This design was run with modified .lib files in place of the original ASAP7 PDK's. Gate delays, capacitances and power were changed (see the excerpt below), so these are not the results of the original ASAP7. The PDK's .lef, .gds and wire RC files are unchanged.

### config.mk
export PLATFORM = asap7
export DESIGN_NAME = key_expansion_ctrl
export DESIGN_NICKNAME = d
export VERILOG_FILES = /design/src/rtl/key_expansion_ctrl.sv
export SDC_FILE = /design/constraint.sdc
export NUM_CORES = 2
export LEC_CHECK = 0
export ABC_AREA = 1
export BC_NLDM_LIB_FILES = /design/modified/asap7sc7p5t_AO_RVT_FF_nldm_211120.lib /design/modified/asap7sc7p5t_INVBUF_RVT_FF_nldm_220122.lib /design/modified/asap7sc7p5t_OA_RVT_FF_nldm_211120.lib /design/modified/asap7sc7p5t_SIMPLE_RVT_FF_nldm_211120.lib /design/modified/asap7sc7p5t_SEQ_RVT_FF_nldm_220123.lib
export BUFFER_PORTS_ARGS = -buffer_cell BUFx4_ASAP7_75t_R
export CORE_ASPECT_RATIO = 1.75
export CORE_MARGIN = 2
export CORE_UTILIZATION = 60
export CORNER = BC
export CTS_CLUSTER_DIAMETER = 8
export DETAILED_ROUTE_END_ITERATION = 12
export PLACE_DENSITY = 0.9
export SETUP_SLACK_MARGIN = 15.0
export SLEW_MARGIN = 5
export SYNTH_ARGS = -nofsm -noshare
export SYNTH_HDL_FRONTEND = slang
export SYNTH_SLANG_ARGS = --single-unit
export TNS_END_PERCENT = 1
### constraint.sdc
# times in ps, capacitances in fF
create_clock -name clk -period 450 [get_ports clk]
set_input_delay 22.5 -clock clk [delete_from_list [all_inputs] [get_ports clk]]
set_output_delay 22.5 -clock clk [all_outputs]
set_load 1 [all_outputs]
### src/rtl/key_expansion_ctrl.sv
// SIMON-style round-key expansion controller: loads a 3-word master key, expands
// T round keys one per cycle into a key memory, and serves registered reads.
module key_expansion_ctrl #(
  parameter int          n = 32,
  parameter int          m = 3,
  parameter int          T = 42,
  parameter logic [61:0] Z = 62'h3369F885192C0EF5
) (
  input  logic           clk,
  input  logic           rst,
  input  logic           start,
  input  logic [m*n-1:0] key_in,
  output logic           busy,
  output logic           done,
  output logic           ready,
  input  logic [5:0]     rk_rd_addr,
  output logic [n-1:0]   rk_rd_data
);

  typedef enum logic [1:0] {IDLE, EXPAND, DONE} state_t;

  localparam logic [n-1:0] C      = {{(n-2){1'b1}}, 2'b00};
  localparam logic [5:0]   LAST_I = 6'(T - 1);
  localparam logic [6:0]   T_W    = 7'(T);

  state_t         state_reg;
  logic [5:0]     i_reg;
  logic [n-1:0]   w1_reg;
  logic [n-1:0]   w2_reg;
  logic [n-1:0]   w3_reg;
  logic [n-1:0]   mem [0:T-1];
  logic [n-1:0]   k_next;
  logic [5:0]     z_idx;
  logic           load;
  logic           expanding;

  function automatic logic [n-1:0] ror(input logic [n-1:0] x, input int s);
    return (x >> s) | (x << (n - s));
  endfunction

  assign load      = start && (state_reg != EXPAND);
  assign expanding = (state_reg == EXPAND);

  // The recurrence only ever looks at the three-word window, never at memory.
  always_comb begin
    z_idx = i_reg - 6'd3;
    if (z_idx >= 6'd62) begin
      z_idx = z_idx - 6'd62;
    end
    k_next = C ^ {{(n-1){1'b0}}, Z[z_idx]} ^ w3_reg ^ ror(w1_reg, 3) ^ ror(w1_reg, 4);
  end

  always_ff @(posedge clk) begin
    if (rst) begin
      state_reg <= IDLE;
      i_reg     <= 6'd0;
      w1_reg    <= '0;
      w2_reg    <= '0;
      w3_reg    <= '0;
      busy      <= 1'b0;
      done      <= 1'b0;
      ready     <= 1'b0;
    end else begin
      done <= 1'b0;
      case (state_reg)
        IDLE, DONE: begin
          if (start) begin
            w3_reg    <= key_in[0 +: n];
            w2_reg    <= key_in[n +: n];
            w1_reg    <= key_in[2*n +: n];
            i_reg     <= 6'd3;
            state_reg <= EXPAND;
            busy      <= 1'b1;
            ready     <= 1'b0;
          end
        end
        EXPAND: begin
          w3_reg <= w2_reg;
          w2_reg <= w1_reg;
          w1_reg <= k_next;
          i_reg  <= i_reg + 6'd1;
          if (i_reg == LAST_I) begin
            state_reg <= DONE;
            busy      <= 1'b0;
            ready     <= 1'b1;
            done      <= 1'b1;
          end
        end
        default: begin
          state_reg <= IDLE;
          busy      <= 1'b0;
          ready     <= 1'b0;
        end
      endcase
    end
  end

  // Key storage keeps its contents across reset; reset only blocks writes.
  always_ff @(posedge clk) begin
    if (!rst) begin
      if (load) begin
        mem[0] <= key_in[0 +: n];
        mem[1] <= key_in[n +: n];
        mem[2] <= key_in[2*n +: n];
      end else if (expanding) begin
        mem[i_reg] <= k_next;
      end
    end
  end

  always_ff @(posedge clk) begin
    if (rst) begin
      rk_rd_data <= '0;
    end else if ({1'b0, rk_rd_addr} < T_W) begin
      rk_rd_data <= mem[rk_rd_addr];
    end else begin
      rk_rd_data <= '0;
    end
  end

endmodule

### asap7_excerpts/config.mk
# Some lines of asap7/config.mk
# The design's config.mk overrides what is set with ?=.
export DONT_USE_CELLS          = *x1p*_ASAP7* *xp*_ASAP7*
export DONT_USE_CELLS          += SDF* ICG*
export IO_PLACER_H             ?= M4
export IO_PLACER_V             ?= M5
export PLACE_DENSITY ?= 0.60
export MIN_ROUTING_LAYER       ?= M2
export MIN_CLK_ROUTING_LAYER   ?= M4
export MAX_ROUTING_LAYER       ?= M7
### asap7_excerpts/tech.lef
# Some lines of asap7/lef/asap7_tech_1x_201209.lef
LAYER M1
  TYPE ROUTING ;
  DIRECTION VERTICAL ;
  PITCH 0.036 ;
  WIDTH 0.018 ;
END M1
LAYER M2
  TYPE ROUTING ;
  DIRECTION HORIZONTAL ;
  WIDTH 0.018 ;
  PITCH 0.045 0.036 ;
END M2
LAYER M3
  TYPE ROUTING ;
  DIRECTION VERTICAL ;
  PITCH 0.036 ;
  WIDTH 0.018 ;
END M3
LAYER M4
  TYPE ROUTING ;
  DIRECTION HORIZONTAL ;
  PITCH 0.048 ;
  WIDTH 0.024 ;
END M4
LAYER M5
  TYPE ROUTING ;
  DIRECTION VERTICAL ;
  PITCH 0.048 ;
  WIDTH 0.024 ;
END M5
LAYER M6
  TYPE ROUTING ;
  DIRECTION HORIZONTAL ;
  PITCH 0.064 ;
  WIDTH 0.032 ;
END M6
LAYER M7
  TYPE ROUTING ;
  DIRECTION VERTICAL ;
  PITCH 0.064 ;
  WIDTH 0.032 ;
  TYPE ROUTING ;
  DIRECTION VERTICAL ;
END M7
# Some lines of asap7/lef/asap7sc7p5t_28_R_1x_220121a.lef
SITE asap7sc7p5t
  CLASS CORE ;
  SIZE 0.054 BY 0.270 ;
END asap7sc7p5t
### asap7_excerpts/setRC.tcl
# Some lines of asap7/setRC.tcl
# kohm/um and fF/um, for estimates until the routed wires are extracted.
set_layer_rc -layer M2 -resistance 4.62311E-02 -capacitance 1.84542E-01
set_layer_rc -layer M3 -resistance 3.63251E-02 -capacitance 1.53955E-01
set_layer_rc -layer M4 -resistance 2.03083E-02 -capacitance 1.89434E-01
set_layer_rc -layer M5 -resistance 1.93005E-02 -capacitance 1.71593E-01
set_layer_rc -layer M6 -resistance 1.18619E-02 -capacitance 1.76146E-01
set_layer_rc -layer M7 -resistance 1.25311E-02 -capacitance 1.47030E-01
set_wire_rc -signal -resistance 3.23151E-02 -capacitance 1.73323E-01
set_wire_rc -clock -resistance 5.13971E-02 -capacitance 1.44549E-01
### asap7_excerpts/modified/cells.lib
/* modified .lib (not the original values) */
/* An excerpt, not the whole library; the values are the modified ones that the flow read. Cells:
   for some kinds of gate, the type with the most total area after synthesis. Some cells of the
   worst setup path after synthesis are included. Some of that path's arcs have their delay table,
   with only the index points near the path's slews and loads. The other tables are samples, cut to
   their first index points. All files have the units and conditions of the first. Everything else
   is left out. */
/* /design/modified/asap7sc7p5t_AO_RVT_FF_nldm_211120.lib (modified) */
library (asap7sc7p5t_AO_RVT_FF_nldm_211120) {
  delay_model : table_lookup;
  capacitive_load_unit (1,ff);
  leakage_power_unit : "1pW";
  time_unit : "1ps";
  voltage_unit : "1V";
  input_threshold_pct_fall : 50;
  input_threshold_pct_rise : 50;
  nom_voltage : 0.77;
  output_threshold_pct_fall : 50;
  output_threshold_pct_rise : 50;
  slew_lower_threshold_pct_fall : 10;
  slew_lower_threshold_pct_rise : 10;
  slew_upper_threshold_pct_fall : 90;
  slew_upper_threshold_pct_rise : 90;
  lu_table_template (delay_template_7x7_x1) {
    variable_1 : input_net_transition;
    variable_2 : total_output_net_capacitance;
  }
  power_lut_template (power_template_7x7_x1) {
    variable_1 : input_transition_time;
    variable_2 : total_output_net_capacitance;
  }
  cell (AO21x1_ASAP7_75t_R) {
    area : 0.08748;
    leakage_power () {
      value : 57.4106;
    }
    pin (Y) {
      direction : output;
      function : "(A1 * A2) + (B)";
      max_capacitance : 46.08;
      internal_power () {
        related_pin : "B";
        when : "(!A1 * !A2)";
        rise_power (power_template_7x7_x1) {
          index_1 ("5, 10, 20");
          index_2 ("0.72, 1.44, 2.88");
          values ( \
            "0.127054, 0.133031, 0.138215", \
            "0.120954, 0.125872, 0.131237", \
            "0.117382, 0.12184, 0.127506" \
          );
        }
      }
    }
    pin (A1) {
      direction : input;
      capacitance : 0.452606;
    }
    pin (A2) {
      direction : input;
      capacitance : 0.462946;
    }
    pin (B) {
      direction : input;
      capacitance : 0.463158;
    }
  }
  cell (AOI21x1_ASAP7_75t_R) {
    area : 0.11664;
    pin (Y) {
      direction : output;
      function : "(!A1 * !B) + (!A2 * !B)";
      max_capacitance : 23.04;
      timing () {
        related_pin : "A2";
        timing_sense : negative_unate;
        timing_type : combinational;
        cell_rise (delay_template_7x7_x1) {
          index_1 ("5, 10, 20");
          index_2 ("0.72, 1.44, 2.88");
          values ( \
            "6.81835, 8.49415, 11.8252", \
            "7.89791, 9.59652, 12.9247", \
            "9.52605, 11.4886, 15.0866" \
          );
        }
      }
    }
    pin (A1) {
      direction : input;
      capacitance : 0.905047;
    }
    pin (A2) {
      direction : input;
      capacitance : 0.795532;
    }
    pin (B) {
      direction : input;
      capacitance : 0.906383;
    }
  }
}
/* /design/modified/asap7sc7p5t_INVBUF_RVT_FF_nldm_220122.lib (modified) */
library (asap7sc7p5t_INVBUF_RVT_FF_nldm_211120) {
  lu_table_template (delay_template_7x7_x1) {
    variable_1 : input_net_transition;
    variable_2 : total_output_net_capacitance;
  }
  cell (BUFx2_ASAP7_75t_R) {
    area : 0.0729;
    leakage_power () {
      value : 95.6765;
    }
    pin (Y) {
      direction : output;
      function : "A";
      max_capacitance : 92.16;
    }
    pin (A) {
      direction : input;
      capacitance : 0.571272;
    }
  }
  cell (BUFx6f_ASAP7_75t_R) {
    area : 0.1458;
    pin (Y) {
      direction : output;
      function : "A";
      max_capacitance : 184.32;
      timing () {
        related_pin : "A";
        timing_sense : positive_unate;
        timing_type : combinational;
        cell_fall (delay_template_7x7_x1) {
          index_1 ("5, 10, 20");
          index_2 ("5.76, 11.52");
          values ( \
            "10.6344, 12.827", \
            "11.9873, 14.196", \
            "14.4678, 16.636" \
          );
        }
      }
    }
    pin (A) {
      direction : input;
      capacitance : 1.31983;
    }
  }
  cell (INVx1_ASAP7_75t_R) {
    area : 0.04374;
    leakage_power () {
      value : 34.247;
    }
    pin (Y) {
      direction : output;
      function : "!A";
      max_capacitance : 46.08;
    }
    pin (A) {
      direction : input;
      capacitance : 0.471764;
    }
  }
  cell (INVx2_ASAP7_75t_R) {
    area : 0.05832;
    pin (Y) {
      direction : output;
      function : "!A";
      max_capacitance : 92.16;
      timing () {
        related_pin : "A";
        timing_sense : negative_unate;
        timing_type : combinational;
        cell_rise (delay_template_7x7_x1) {
          index_1 ("20, 40");
          index_2 ("1.44, 2.88, 5.76");
          values ( \
            "8.34154, 11.3755, 15.9973", \
            "11.0878, 15.1006, 21.3717" \
          );
        }
      }
    }
    pin (A) {
      direction : input;
      capacitance : 0.91111;
    }
  }
}
/* /design/modified/asap7sc7p5t_OA_RVT_FF_nldm_211120.lib (modified) */
library (asap7sc7p5t_OA_RVT_FF_nldm_211120) {
  lu_table_template (delay_template_7x7_x1) {
    variable_1 : input_net_transition;
    variable_2 : total_output_net_capacitance;
  }
  cell (OA21x2_ASAP7_75t_R) {
    area : 0.10206;
    leakage_power () {
      value : 118.393;
    }
    pin (Y) {
      direction : output;
      function : "(A1 * B) + (A2 * B)";
      max_capacitance : 92.16;
    }
    pin (A1) {
      direction : input;
      capacitance : 0.556521;
    }
    pin (A2) {
      direction : input;
      capacitance : 0.583641;
    }
    pin (B) {
      direction : input;
      capacitance : 0.572689;
    }
  }
  cell (OAI21x1_ASAP7_75t_R) {
    area : 0.11664;
    pin (Y) {
      direction : output;
      function : "(!A1 * !A2) + (!B)";
      max_capacitance : 46.08;
      timing () {
        related_pin : "A2";
        timing_sense : negative_unate;
        timing_type : combinational;
        cell_rise (delay_template_7x7_x1) {
          index_1 ("5, 10");
          index_2 ("0.72, 1.44, 2.88, 5.76");
          values ( \
            "6.17422, 7.69532, 10.6872, 16.626", \
            "7.12552, 8.66822, 11.6734, 17.6207" \
          );
        }
      }
    }
    pin (A1) {
      direction : input;
      capacitance : 1.11529;
    }
    pin (A2) {
      direction : input;
      capacitance : 0.971028;
    }
    pin (B) {
      direction : input;
      capacitance : 1.241;
    }
  }
}
/* /design/modified/asap7sc7p5t_SIMPLE_RVT_FF_nldm_211120.lib (modified) */
library (asap7sc7p5t_SIMPLE_RVT_FF_nldm_250407) {
  lu_table_template (delay_template_7x7) {
    variable_1 : input_net_transition;
    variable_2 : total_output_net_capacitance;
  }
  power_lut_template (power_template_7x7) {
    variable_1 : input_transition_time;
    variable_2 : total_output_net_capacitance;
  }
  cell (AND2x2_ASAP7_75t_R) {
    area : 0.08748;
    cell_leakage_power : 66.7143;
    leakage_power () {
      value : 66.7143;
    }
    pin (Y) {
      direction : output;
      function : "(A * B)";
      max_capacitance : 92.16;
      timing () {
        related_pin : "A";
        timing_sense : positive_unate;
        timing_type : combinational;
        cell_rise (delay_template_7x7) {
          index_1 ("5, 10, 20");
          index_2 ("1.44, 2.88, 5.76");
          values ( \
            "12.3142, 14.4228, 18.0601", \
            "13.1362, 15.2427, 18.8752", \
            "14.6031, 16.7208, 20.364" \
          );
        }
      }
    }
    pin (A) {
      direction : input;
      capacitance : 0.52594;
    }
    pin (B) {
      direction : input;
      capacitance : 0.53662;
    }
  }
  cell (NAND2x1_ASAP7_75t_R) {
    area : 0.08748;
    cell_leakage_power : 54.7671;
    leakage_power () {
      value : 54.7671;
    }
    pin (Y) {
      direction : output;
      function : "(!A) + (!B)";
      max_capacitance : 46.08;
      timing () {
        related_pin : "A";
        timing_sense : negative_unate;
        timing_type : combinational;
        cell_fall (delay_template_7x7) {
          index_1 ("5, 10");
          index_2 ("0.72, 1.44");
          values ( \
            "5.32911, 6.73907", \
            "6.13512, 7.70046" \
          );
        }
      }
    }
    pin (A) {
      direction : input;
      capacitance : 0.981872;
    }
    pin (B) {
      direction : input;
      capacitance : 0.9833;
    }
  }
  cell (NOR2x1_ASAP7_75t_R) {
    area : 0.08748;
    cell_leakage_power : 35.3221;
    leakage_power () {
      value : 35.3221;
    }
    pin (Y) {
      direction : output;
      function : "(!A * !B)";
      max_capacitance : 46.08;
      internal_power () {
        related_pin : "B";
        rise_power (power_template_7x7) {
          index_1 ("5, 10, 20");
          index_2 ("0.72, 1.44, 2.88");
          values ( \
            "0.75761, 0.775119, 0.7892", \
            "0.738144, 0.752664, 0.771798", \
            "0.734704, 0.742071, 0.754274" \
          );
        }
      }
    }
    pin (A) {
      direction : input;
      capacitance : 0.969602;
    }
    pin (B) {
      direction : input;
      capacitance : 0.982729;
    }
  }
  cell (NOR2x2_ASAP7_75t_R) {
    area : 0.1458;
    pin (Y) {
      direction : output;
      function : "(!A * !B)";
      max_capacitance : 92.16;
      timing () {
        related_pin : "B";
        timing_sense : negative_unate;
        timing_type : combinational;
        cell_fall (delay_template_7x7) {
          index_1 ("5, 10, 20");
          index_2 ("5.76, 11.52");
          values ( \
            "8.6183, 13.8432", \
            "9.78809, 15.0497", \
            "12.125, 17.4628" \
          );
        }
      }
    }
    pin (A) {
      direction : input;
      capacitance : 1.8764;
    }
    pin (B) {
      direction : input;
      capacitance : 1.98166;
    }
  }
  cell (OR2x2_ASAP7_75t_R) {
    area : 0.08748;
    cell_leakage_power : 66.2154;
    leakage_power () {
      value : 66.2154;
    }
    pin (Y) {
      direction : output;
      function : "(A) + (B)";
      max_capacitance : 92.16;
      timing () {
        related_pin : "A";
        timing_sense : positive_unate;
        timing_type : combinational;
        cell_rise (delay_template_7x7) {
          index_1 ("5, 10, 20");
          index_2 ("1.44, 2.88, 5.76");
          values ( \
            "11.5698, 13.4776, 16.8408", \
            "12.834, 14.7368, 18.1063", \
            "15.2166, 17.1194, 20.4799" \
          );
        }
      }
    }
    pin (A) {
      direction : input;
      capacitance : 0.556895;
    }
    pin (B) {
      direction : input;
      capacitance : 0.554881;
    }
  }
  cell (XOR2x2_ASAP7_75t_R) {
    area : 0.16038;
    cell_leakage_power : 115.136;
    leakage_power () {
      value : 115.136;
    }
    pin (Y) {
      direction : output;
      function : "(A * !B) + (!A * B)";
      max_capacitance : 92.16;
      timing () {
        related_pin : "A";
        timing_sense : non_unate;
        timing_type : combinational;
        cell_fall (delay_template_7x7) {
          index_1 ("5, 10");
          index_2 ("5.76, 11.52");
          values ( \
            "15.8494, 20.4134", \
            "16.799, 21.368" \
          );
        }
      }
    }
    pin (A) {
      direction : input;
      capacitance : 0.716995;
    }
    pin (B) {
      direction : input;
      capacitance : 0.778853;
    }
  }
}
/* /design/modified/asap7sc7p5t_SEQ_RVT_FF_nldm_220123.lib (modified) */
library (asap7sc7p5t_SEQ_RVT_FF_nldm_220123) {
  lu_table_template (delay_template_7x7) {
    variable_1 : input_net_transition;
    variable_2 : total_output_net_capacitance;
  }
  power_lut_template (passive_power_template_7x1) {
    variable_1 : input_transition_time;
  }
  cell (DFFHQNx1_ASAP7_75t_R) {
    area : 0.2916;
    leakage_power () {
      value : 114.53;
    }
    pin (QN) {
      direction : output;
      function : "IQN";
      max_capacitance : 46.08;
      timing () {
        related_pin : "CLK";
        timing_sense : non_unate;
        timing_type : rising_edge;
        cell_fall (delay_template_7x7) {
          index_1 ("5, 10");
          index_2 ("2.88, 5.76, 11.52");
          values ( \
            "31.1741, 37.8191, 48.9023", \
            "32.3212, 38.9655, 50.0377" \
          );
        }
      }
    }
    pin (CLK) {
      direction : input;
      capacitance : 0.495909;
      internal_power () {
        when : "(!D * !QN)";
        fall_power (passive_power_template_7x1) {
          index_1 ("5, 10");
          values ( \
            "0.751836, 0.745767" \
          );
        }
      }
    }
    pin (D) {
      direction : input;
      capacitance : 0.590282;
    }
    ff (IQN,IQNN) {
      clocked_on : "CLK";
      next_state : "!D";
    }
  }
}
Results with the modified .lib:
-- Word level (Yosys, flattened, before mapping)
Memories as Yosys holds them, arrays and structs flattened. A register that Yosys moved wholly into a read port is not among the register bits.
Cells that the tools add are included.
- bits in registers: 107
- memories kept: 2
- input bits: 105
- bits in read-only memories: 64
- bits in writable memories: 1344
- memory list (memory ; words ; width ; rd ports ; clocked after memory_dff ; write ports ; RTL line ; RTL):
    mem ; 42 ; 32 ; 1 ; 1 ; 3 ; 31 ; logic [n-1:0] mem [0:T-1];
    (name not given) ; 64 ; 1 ; 1 ; 0 ; 0 ; 50 ; k_next = C ^ {{(n-1){1'b0}}, Z[z_idx]} ^ w3_reg ^ ror(w1_reg, 3) ^ ror(w1_reg, 4);
- bitwise operators: 7
- $lt $le $gt $ge: 3
- reduce and logical (&&, ||, !) cells: 9
- equal/unequal tests: 6
- add/sub/neg operators: 3
- muxes and demuxes: 30
- operator list (cell ; count):
    32-bit case mux with 2 select lines ; 3
    32-bit 2-to-1 mux ; 4
    32-bit bitwise XOR ; 3
    28-bit by 32-bit bitwise OR with 32-bit output ; 1
    29-bit by 32-bit bitwise OR with 32-bit output ; 1
    32-bit OR reduction ; 1
    6-bit 2-to-1 mux ; 3
    1-bit 2-to-1 mux ; 14
    6-bit case mux with 2 select lines ; 1
    6-bit by 7-bit < comparator with 1-bit output (second input constant) ; 1
    6-bit by 1-bit adder with 6-bit output (second input constant) ; 1
    6-bit equality test (second input constant) ; 1
    6-bit greater-or-equal comparator (second input constant) ; 1
    6-bit < comparator (second input constant) ; 1
    2-bit OR reduction ; 3
    6-bit by 2-bit subtractor with 6-bit output (second input constant) ; 1
    6-bit subtractor (second input constant) ; 1
    2-bit 2-to-1 mux ; 2
    2-bit by 1-bit inequality test with 1-bit output (second input constant) ; 2
    1-bit case mux with 2 select lines ; 2
    2-bit case mux with 2 select lines ; 1
    2-bit AND reduction ; 2
    2-bit by 1-bit equality test with 1-bit output (second input constant) ; 1
    2-bit equality test (second input constant) ; 1
    other kinds (5) ; 6

-- Longest topological paths before layout
- word-level depth: 9
- mapped depth: 12

-- Worst setup path after synthesis
Ideal clock, no wire load.
- kind: register to register
- start: register i_reg[1]
- end: memory mem[13][0]
- data required time: 438.5 ps
- cell stages (with the launch flop): 13
- data arrival time: 163.5 ps
- period minus slack after synthesis: 175.1 ps
- setup slack: 274.9 ps
- setup time: 11.5 ps
- cell sequence: DFFHQNx1 > INVx2 > NOR2x2 > INVx3 > NAND2x1 > OAI21x1 > OAI21x1 > AOI21x1 > NOR2x1 > OAI21x1 > XOR2x2 > BUFx6f > OAI21x1
- RTL lines (item ; RTL line ; RTL):
    start: declaration ; 27 ; logic [5:0] i_reg;
    start signal: assignment ; 81 ; i_reg <= i_reg + 6'd1;
    end: declaration ; 31 ;

-- Cells and area after synthesis, for the excerpt's cell types
- instances and area (cell ; count ; area (µm²)):
    DFFHQNx1 ; 1533 ; 447.023
    AO21x1 ; 1985 ; 173.648
    NOR2x1 ; 1318 ; 115.299
    BUFx2 ; 730 ; 53.217
    OA21x2 ; 440 ; 44.906
    NAND2x1 ; 403 ; 35.254
    OAI21x1 ; 229 ; 26.711
    INVx1 ; 560 ; 24.494
    AOI21x1 ; 178 ; 20.762
    AND2x2 ; 170 ; 14.872
    XOR2x2 ; 69 ; 11.066
    OR2x2 ; 35 ; 3.062
    NOR2x2 ; 11 ; 1.604
    BUFx6f ; 6 ; 0.875
    INVx2 ; 7 ; 0.408
    types not in the excerpt (20) ; 637 ; 81.677
    total ; 8311 ; 1054.878

-- Slew, load and delay along the worst setup path after synthesis
Ideal clock, no wire load.
- kind: register to register
- clock arrival at the launching flip-flop: 0.0 ps
- arcs (cell ; arc ; transitions ; input slew (ps) ; output load (fF) ; cell delay (ps) ; arrival at the output (ps)):
    DFFHQNx1 ; CLK -> QN ; rise -> fall ; 0.0 ; 5.97 ; 37.1 ; 37.1
    INVx2 ; A -> Y ; fall -> rise ; 29.4 ; 3.36 ; 14.0 ; 51.1
    NOR2x2 ; B -> Y ; rise -> fall ; 17.1 ; 7.61 ; 13.2 ; 64.2
    INVx3 ; A -> Y ; fall -> rise ; 19.0 ; 0.98 ; 6.4 ; 70.7
    NAND2x1 ; A -> Y ; rise -> fall ; 7.2 ; 0.97 ; 6.2 ; 76.9
    OAI21x1 ; A2 -> Y ; fall -> rise ; 8.3 ; 3.34 ; 12.3 ; 89.1
    OAI21x1 ; B -> Y ; rise -> fall ; 22.0 ; 1.77 ; 10.4 ; 99.6
    AOI21x1 ; A2 -> Y ; fall -> rise ; 12.8 ; 0.98 ; 9.0 ; 108.6
    NOR2x1 ; B -> Y ; rise -> fall ; 11.0 ; 0.97 ; 6.1 ; 114.7
    OAI21x1 ; A2 -> Y ; fall -> rise ; 7.9 ; 0.66 ; 6.6 ; 121.3
    XOR2x2 ; A -> Y ; rise -> fall ; 8.3 ; 10.12 ; 19.9 ; 141.2
    BUFx6f ; A -> Y ; fall -> fall ; 18.2 ; 9.71 ; 15.5 ; 156.8
    OAI21x1 ; A2 -> Y ; fall -> rise ; 9.5 ; 0.59 ; 6.8 ; 163.5
- data arrival time: 163.5 ps
- data required time: 438.5 ps
- setup slack: 274.9 ps

Results with the modified .lib:
==> impl_metrics.py <==
metrics = {
    "drt": {
        "vias_per_cell": 8.63,
        "dr.pass1.iters": 5,
        "route.detailed.wl_per_inst_um": 3.13,
        "routed-via-count": 78000,
        "drtAntennaViolNets": 0,
        "drc": 0,
        "dr_wl_m4_um": 4000,
        "wl_m2_um": 7720,
        "dr.first_iter.drc_count": 2018,
        "top_layer_used": "M7",
        "drt_wl_total_um": 28300,
        "routed-wl-m3_um": 14500,
    },
    "sta": {
        "setup_violations": 0,
        "worst_slew_margin_rel_pct": -16.1,
        "aggregate_negative_setup_slack_ps": 0,
        "unrepaired_setup_endpoints_after_global_routing": "false",
        "worst_case_clock_skew_ps": 17.9,
        "post-route-min-period_ps": 389,
        "period_share_pct": 86.4,
        "max_clock_freq_mhz": 2570,
        "report.final.hold_viol_count": 0,
        "finalMaxSlewViolations": 91,
        "timing_worst_slew_pin_value_ps": 371,
        "setup_ws_ps": 61.0,
    },
    "clock_network": {
        "root_buffer": "BUFx16f",
        "cts_setup_buffers": 0,
        "clk-insertion-delay-late_ps": 77,
        "worst_setup_hold_path_clk_slew_ps": 23,
        "ctsResizeCount": 0,
        "tritoncts": "done",
        "clock_tree.buffer_depth": 3,
        "htree_num_levels": 3,
        "ctsHoldBuffers": 659,
        "cts_inserted_buffers": 71,
        "cts_sinks": 1533,
    },
    "critical_path": {
        "critical_path_peak_fanout": 53,
        "crit_path_buf_inv_count": 2,
        "path_cells": "NOR2x2 -> INVx3 -> NOR2x2 -> AND3x1 -> NOR2x1 -> AO32x1 -> AO21x1 -> BUFx2",
        "crit_path_end_kind": "flip-flop",
        "timing.critical_path.slowest_stage_cell": "DFFHQNx1",
        "timing.critical_path.mode_cell": "NOR2x2",
        "worst-r2r-setup-slack_ps": 61,
        "startpoint_type": "flip-flop",
        "critical_path.max_stage_delay_ps": 81,
        "critPathTopFamily": "simple AND/OR/NAND/NOR gates",
        "worst-endpoint-required_ps": 519,
        "worstSetupPathType": "flip-flop to flip-flop",
        "cp_data_arrival_time_ps": 458,
    },
    "global_routing": {
        "grt_pass1_wl_um": 41500,
        "grt_start_max_net_pins": 117,
        "vias_in_the_first_global_route": 71400,
        "globalRoute.totalOverflow": 0,
        "grt_usage_pct": 15.3,
    },
    "placement": {
        "place.gp.congestion": 0.590,
        "hpwl_um": 16400,
        "dp_slack_ps": 115,
        "port-buffer-count": 139,
    },
    "layout": {
        "register_with_the_most_flip_flops": "mem",
        "nets": 8579,
        "synthToLayoutAreaGrowth_pct": 6.71,
        "antenna_cells_inserted": 0,
        "post_route_cells_drive_above_1_share_pct": 21.4,
        "largest_register_ff_count": 1396,
    },
    "synth": {
        "synth_commonest_cells": "1,985 x AO21x1, 1,533 x DFFHQNx1, 1,318 x NOR2x1",
        "syn-num-nets": 8416,
        "ys_ff_latch": 1533,
        "most_used_dff_post_synth": "DFFHQNx1",
        "synth_warnings": 1,
        "synthDominantAreaCellType": "DFFHQNx1",
        "yosys.area.top_type_share_pct": 42.4,
        "netlist_area_um2": 1050,
        "synth_area_leaders": "DFFHQNx1 42%, AO21x1 16%, NOR2x1 11%, BUFx2 5.0%, OA21x2 4.3%",
        "average_footprint_of_a_synthesized_cell_um2": 0.127,
        "async_flop_share_pct": 0,
        "synthDistinctLibCells": 35,
        "synth-seq-area-share_pct": 42.4,
        "netlist_instances": 8311,
        "synth.most_common_cell": "AO21x1",
    },
    "power_and_ir_drop": {
        "pwr-share-seq_pct": 43.2,
        "max-vdd-ir-drop_v": 0.00706,
        "leakagePower_nw": 575,
        "power_report.internal_total_mw": 9.89,
        "comb_power_share_pct": 17.5,
        "power_frac_clock_pct": 39.3,
        "power_switching_mw": 3.32,
        "power_per_cell_area_nw_per_um2": 11700,
        "switching_share_pct": 25.1,
    },
    "floorplanning": {
        "floorplan.die.width_um": 35.7,
        "initial_core_util_pct": 60.5,
        "design.die.area_um2": 2120,
        "core_um2": 1740,
        "floorplan.io_pins": 140,
        "num_rows": 204,
        "die_y_um": 59.5,
    },
    "worst_hold_path": {
        "worst_hold_path_type": "input pin to flip-flop",
    },
    "outcome": {
        "result_of_the_run": "finished with violations",
        "violations": "slew limit",
    },
    "job": {
        "max_cap_violations": 0,
    },
}
metal layers:
layer,vias up,global-route usage (%)
M7,-,0.328
M6,22,0.0233
M5,28,6.51
M4,1411,3.68
M3,7571,33.6
M2,41200,30.3
M1,27800,-
through the flow:
stage	instance area [um2]	utilization (%)	hold slack, ps	power [mW]	std cells
after CTS	1130	64.6	0.192	13.0	9039
after detailed placement	1040	59.4	32.0	7.82	8253
final	1130	64.6	16.4	13.2	9039
after global routing	1130	64.6	10.4	13.3	9039
after floorplan	1050	-	25.0	7.70	8311
after global placement	1040	59.4	32.0	7.80	8253
cell type report:
type	count	area (um2)
Fill cell	7160	617
Clock buffer	86	35.2
Tap cell	511	14.9
Multi-Input combinational cell	5353	518
Inverter	572	25.4
Timing Repair Buffer	943	77.6
Sequential cell	1533	447
Clock inverter	41	7.20
tightest hold or removal path: cells and delay by family:
kind,cells,cell delay (ps)
AOI/OAI and AO/OA,1,13
buffers and inverters,6,64
worst paths after layout:
| check | start | end | cells past startpoint |
|---|---|---|---|
| max | state_reg[0] | mem[1][9] | 8 |
| min | key_in[44] | mem[1][12] | 7 |
| max reg2reg | state_reg[0] | mem[1][9] | 8 |
| min reg2reg | mem[12][0] | mem[12][0] | 2 |
placed cells by master, fill, tap and decap left out, types with 88 or more instances in the layout:
cell	count
AND2x2	170
AND3x1	88
AO21x1	1985
AO221x1	101
AOI21x1	178
BUFx2	659
BUFx3	101
BUFx4	138
DFFHQNx1	1533
INVx1	563
NAND2x1	402
NOR2x1	1316
OA21x2	440
OAI21x1	229
power groups by stage:
| stage | Combinational [mW] | Clock [mW] | Sequential, mW |
|---|---|---|---|
| 2_1_floorplan | 1.85 | 0 | 5.85 |
| 3_3_place_gp | 1.93 | 0 | 5.87 |
| 3_5_place_dp | 1.95 | 0 | 5.87 |
| 4_1_cts | 2.17 | 5.17 | 5.70 |
| 5_1_grt | 2.33 | 5.30 | 5.70 |
| 6_report | 2.31 | 5.20 | 5.70 |
cell families (layout without fill, tap and decap cells):
| logic type | after synthesis | count (layout) | synth area share (%) |
|---|---|---|---|
| AOI/OAI and AO/OA | 3226 | 3226 | 30.8 |
| and+or+nand+nor | 2058 | 2058 | 17.3 |
| DFF | 1533 | 1533 | 42.4 |
| buffers and inverters | 1425 | 1642 | 8.50 |
| xor gates and xnor gates | 69 | 69 | 1.05 |
Power figures use the tool's default switching activity.
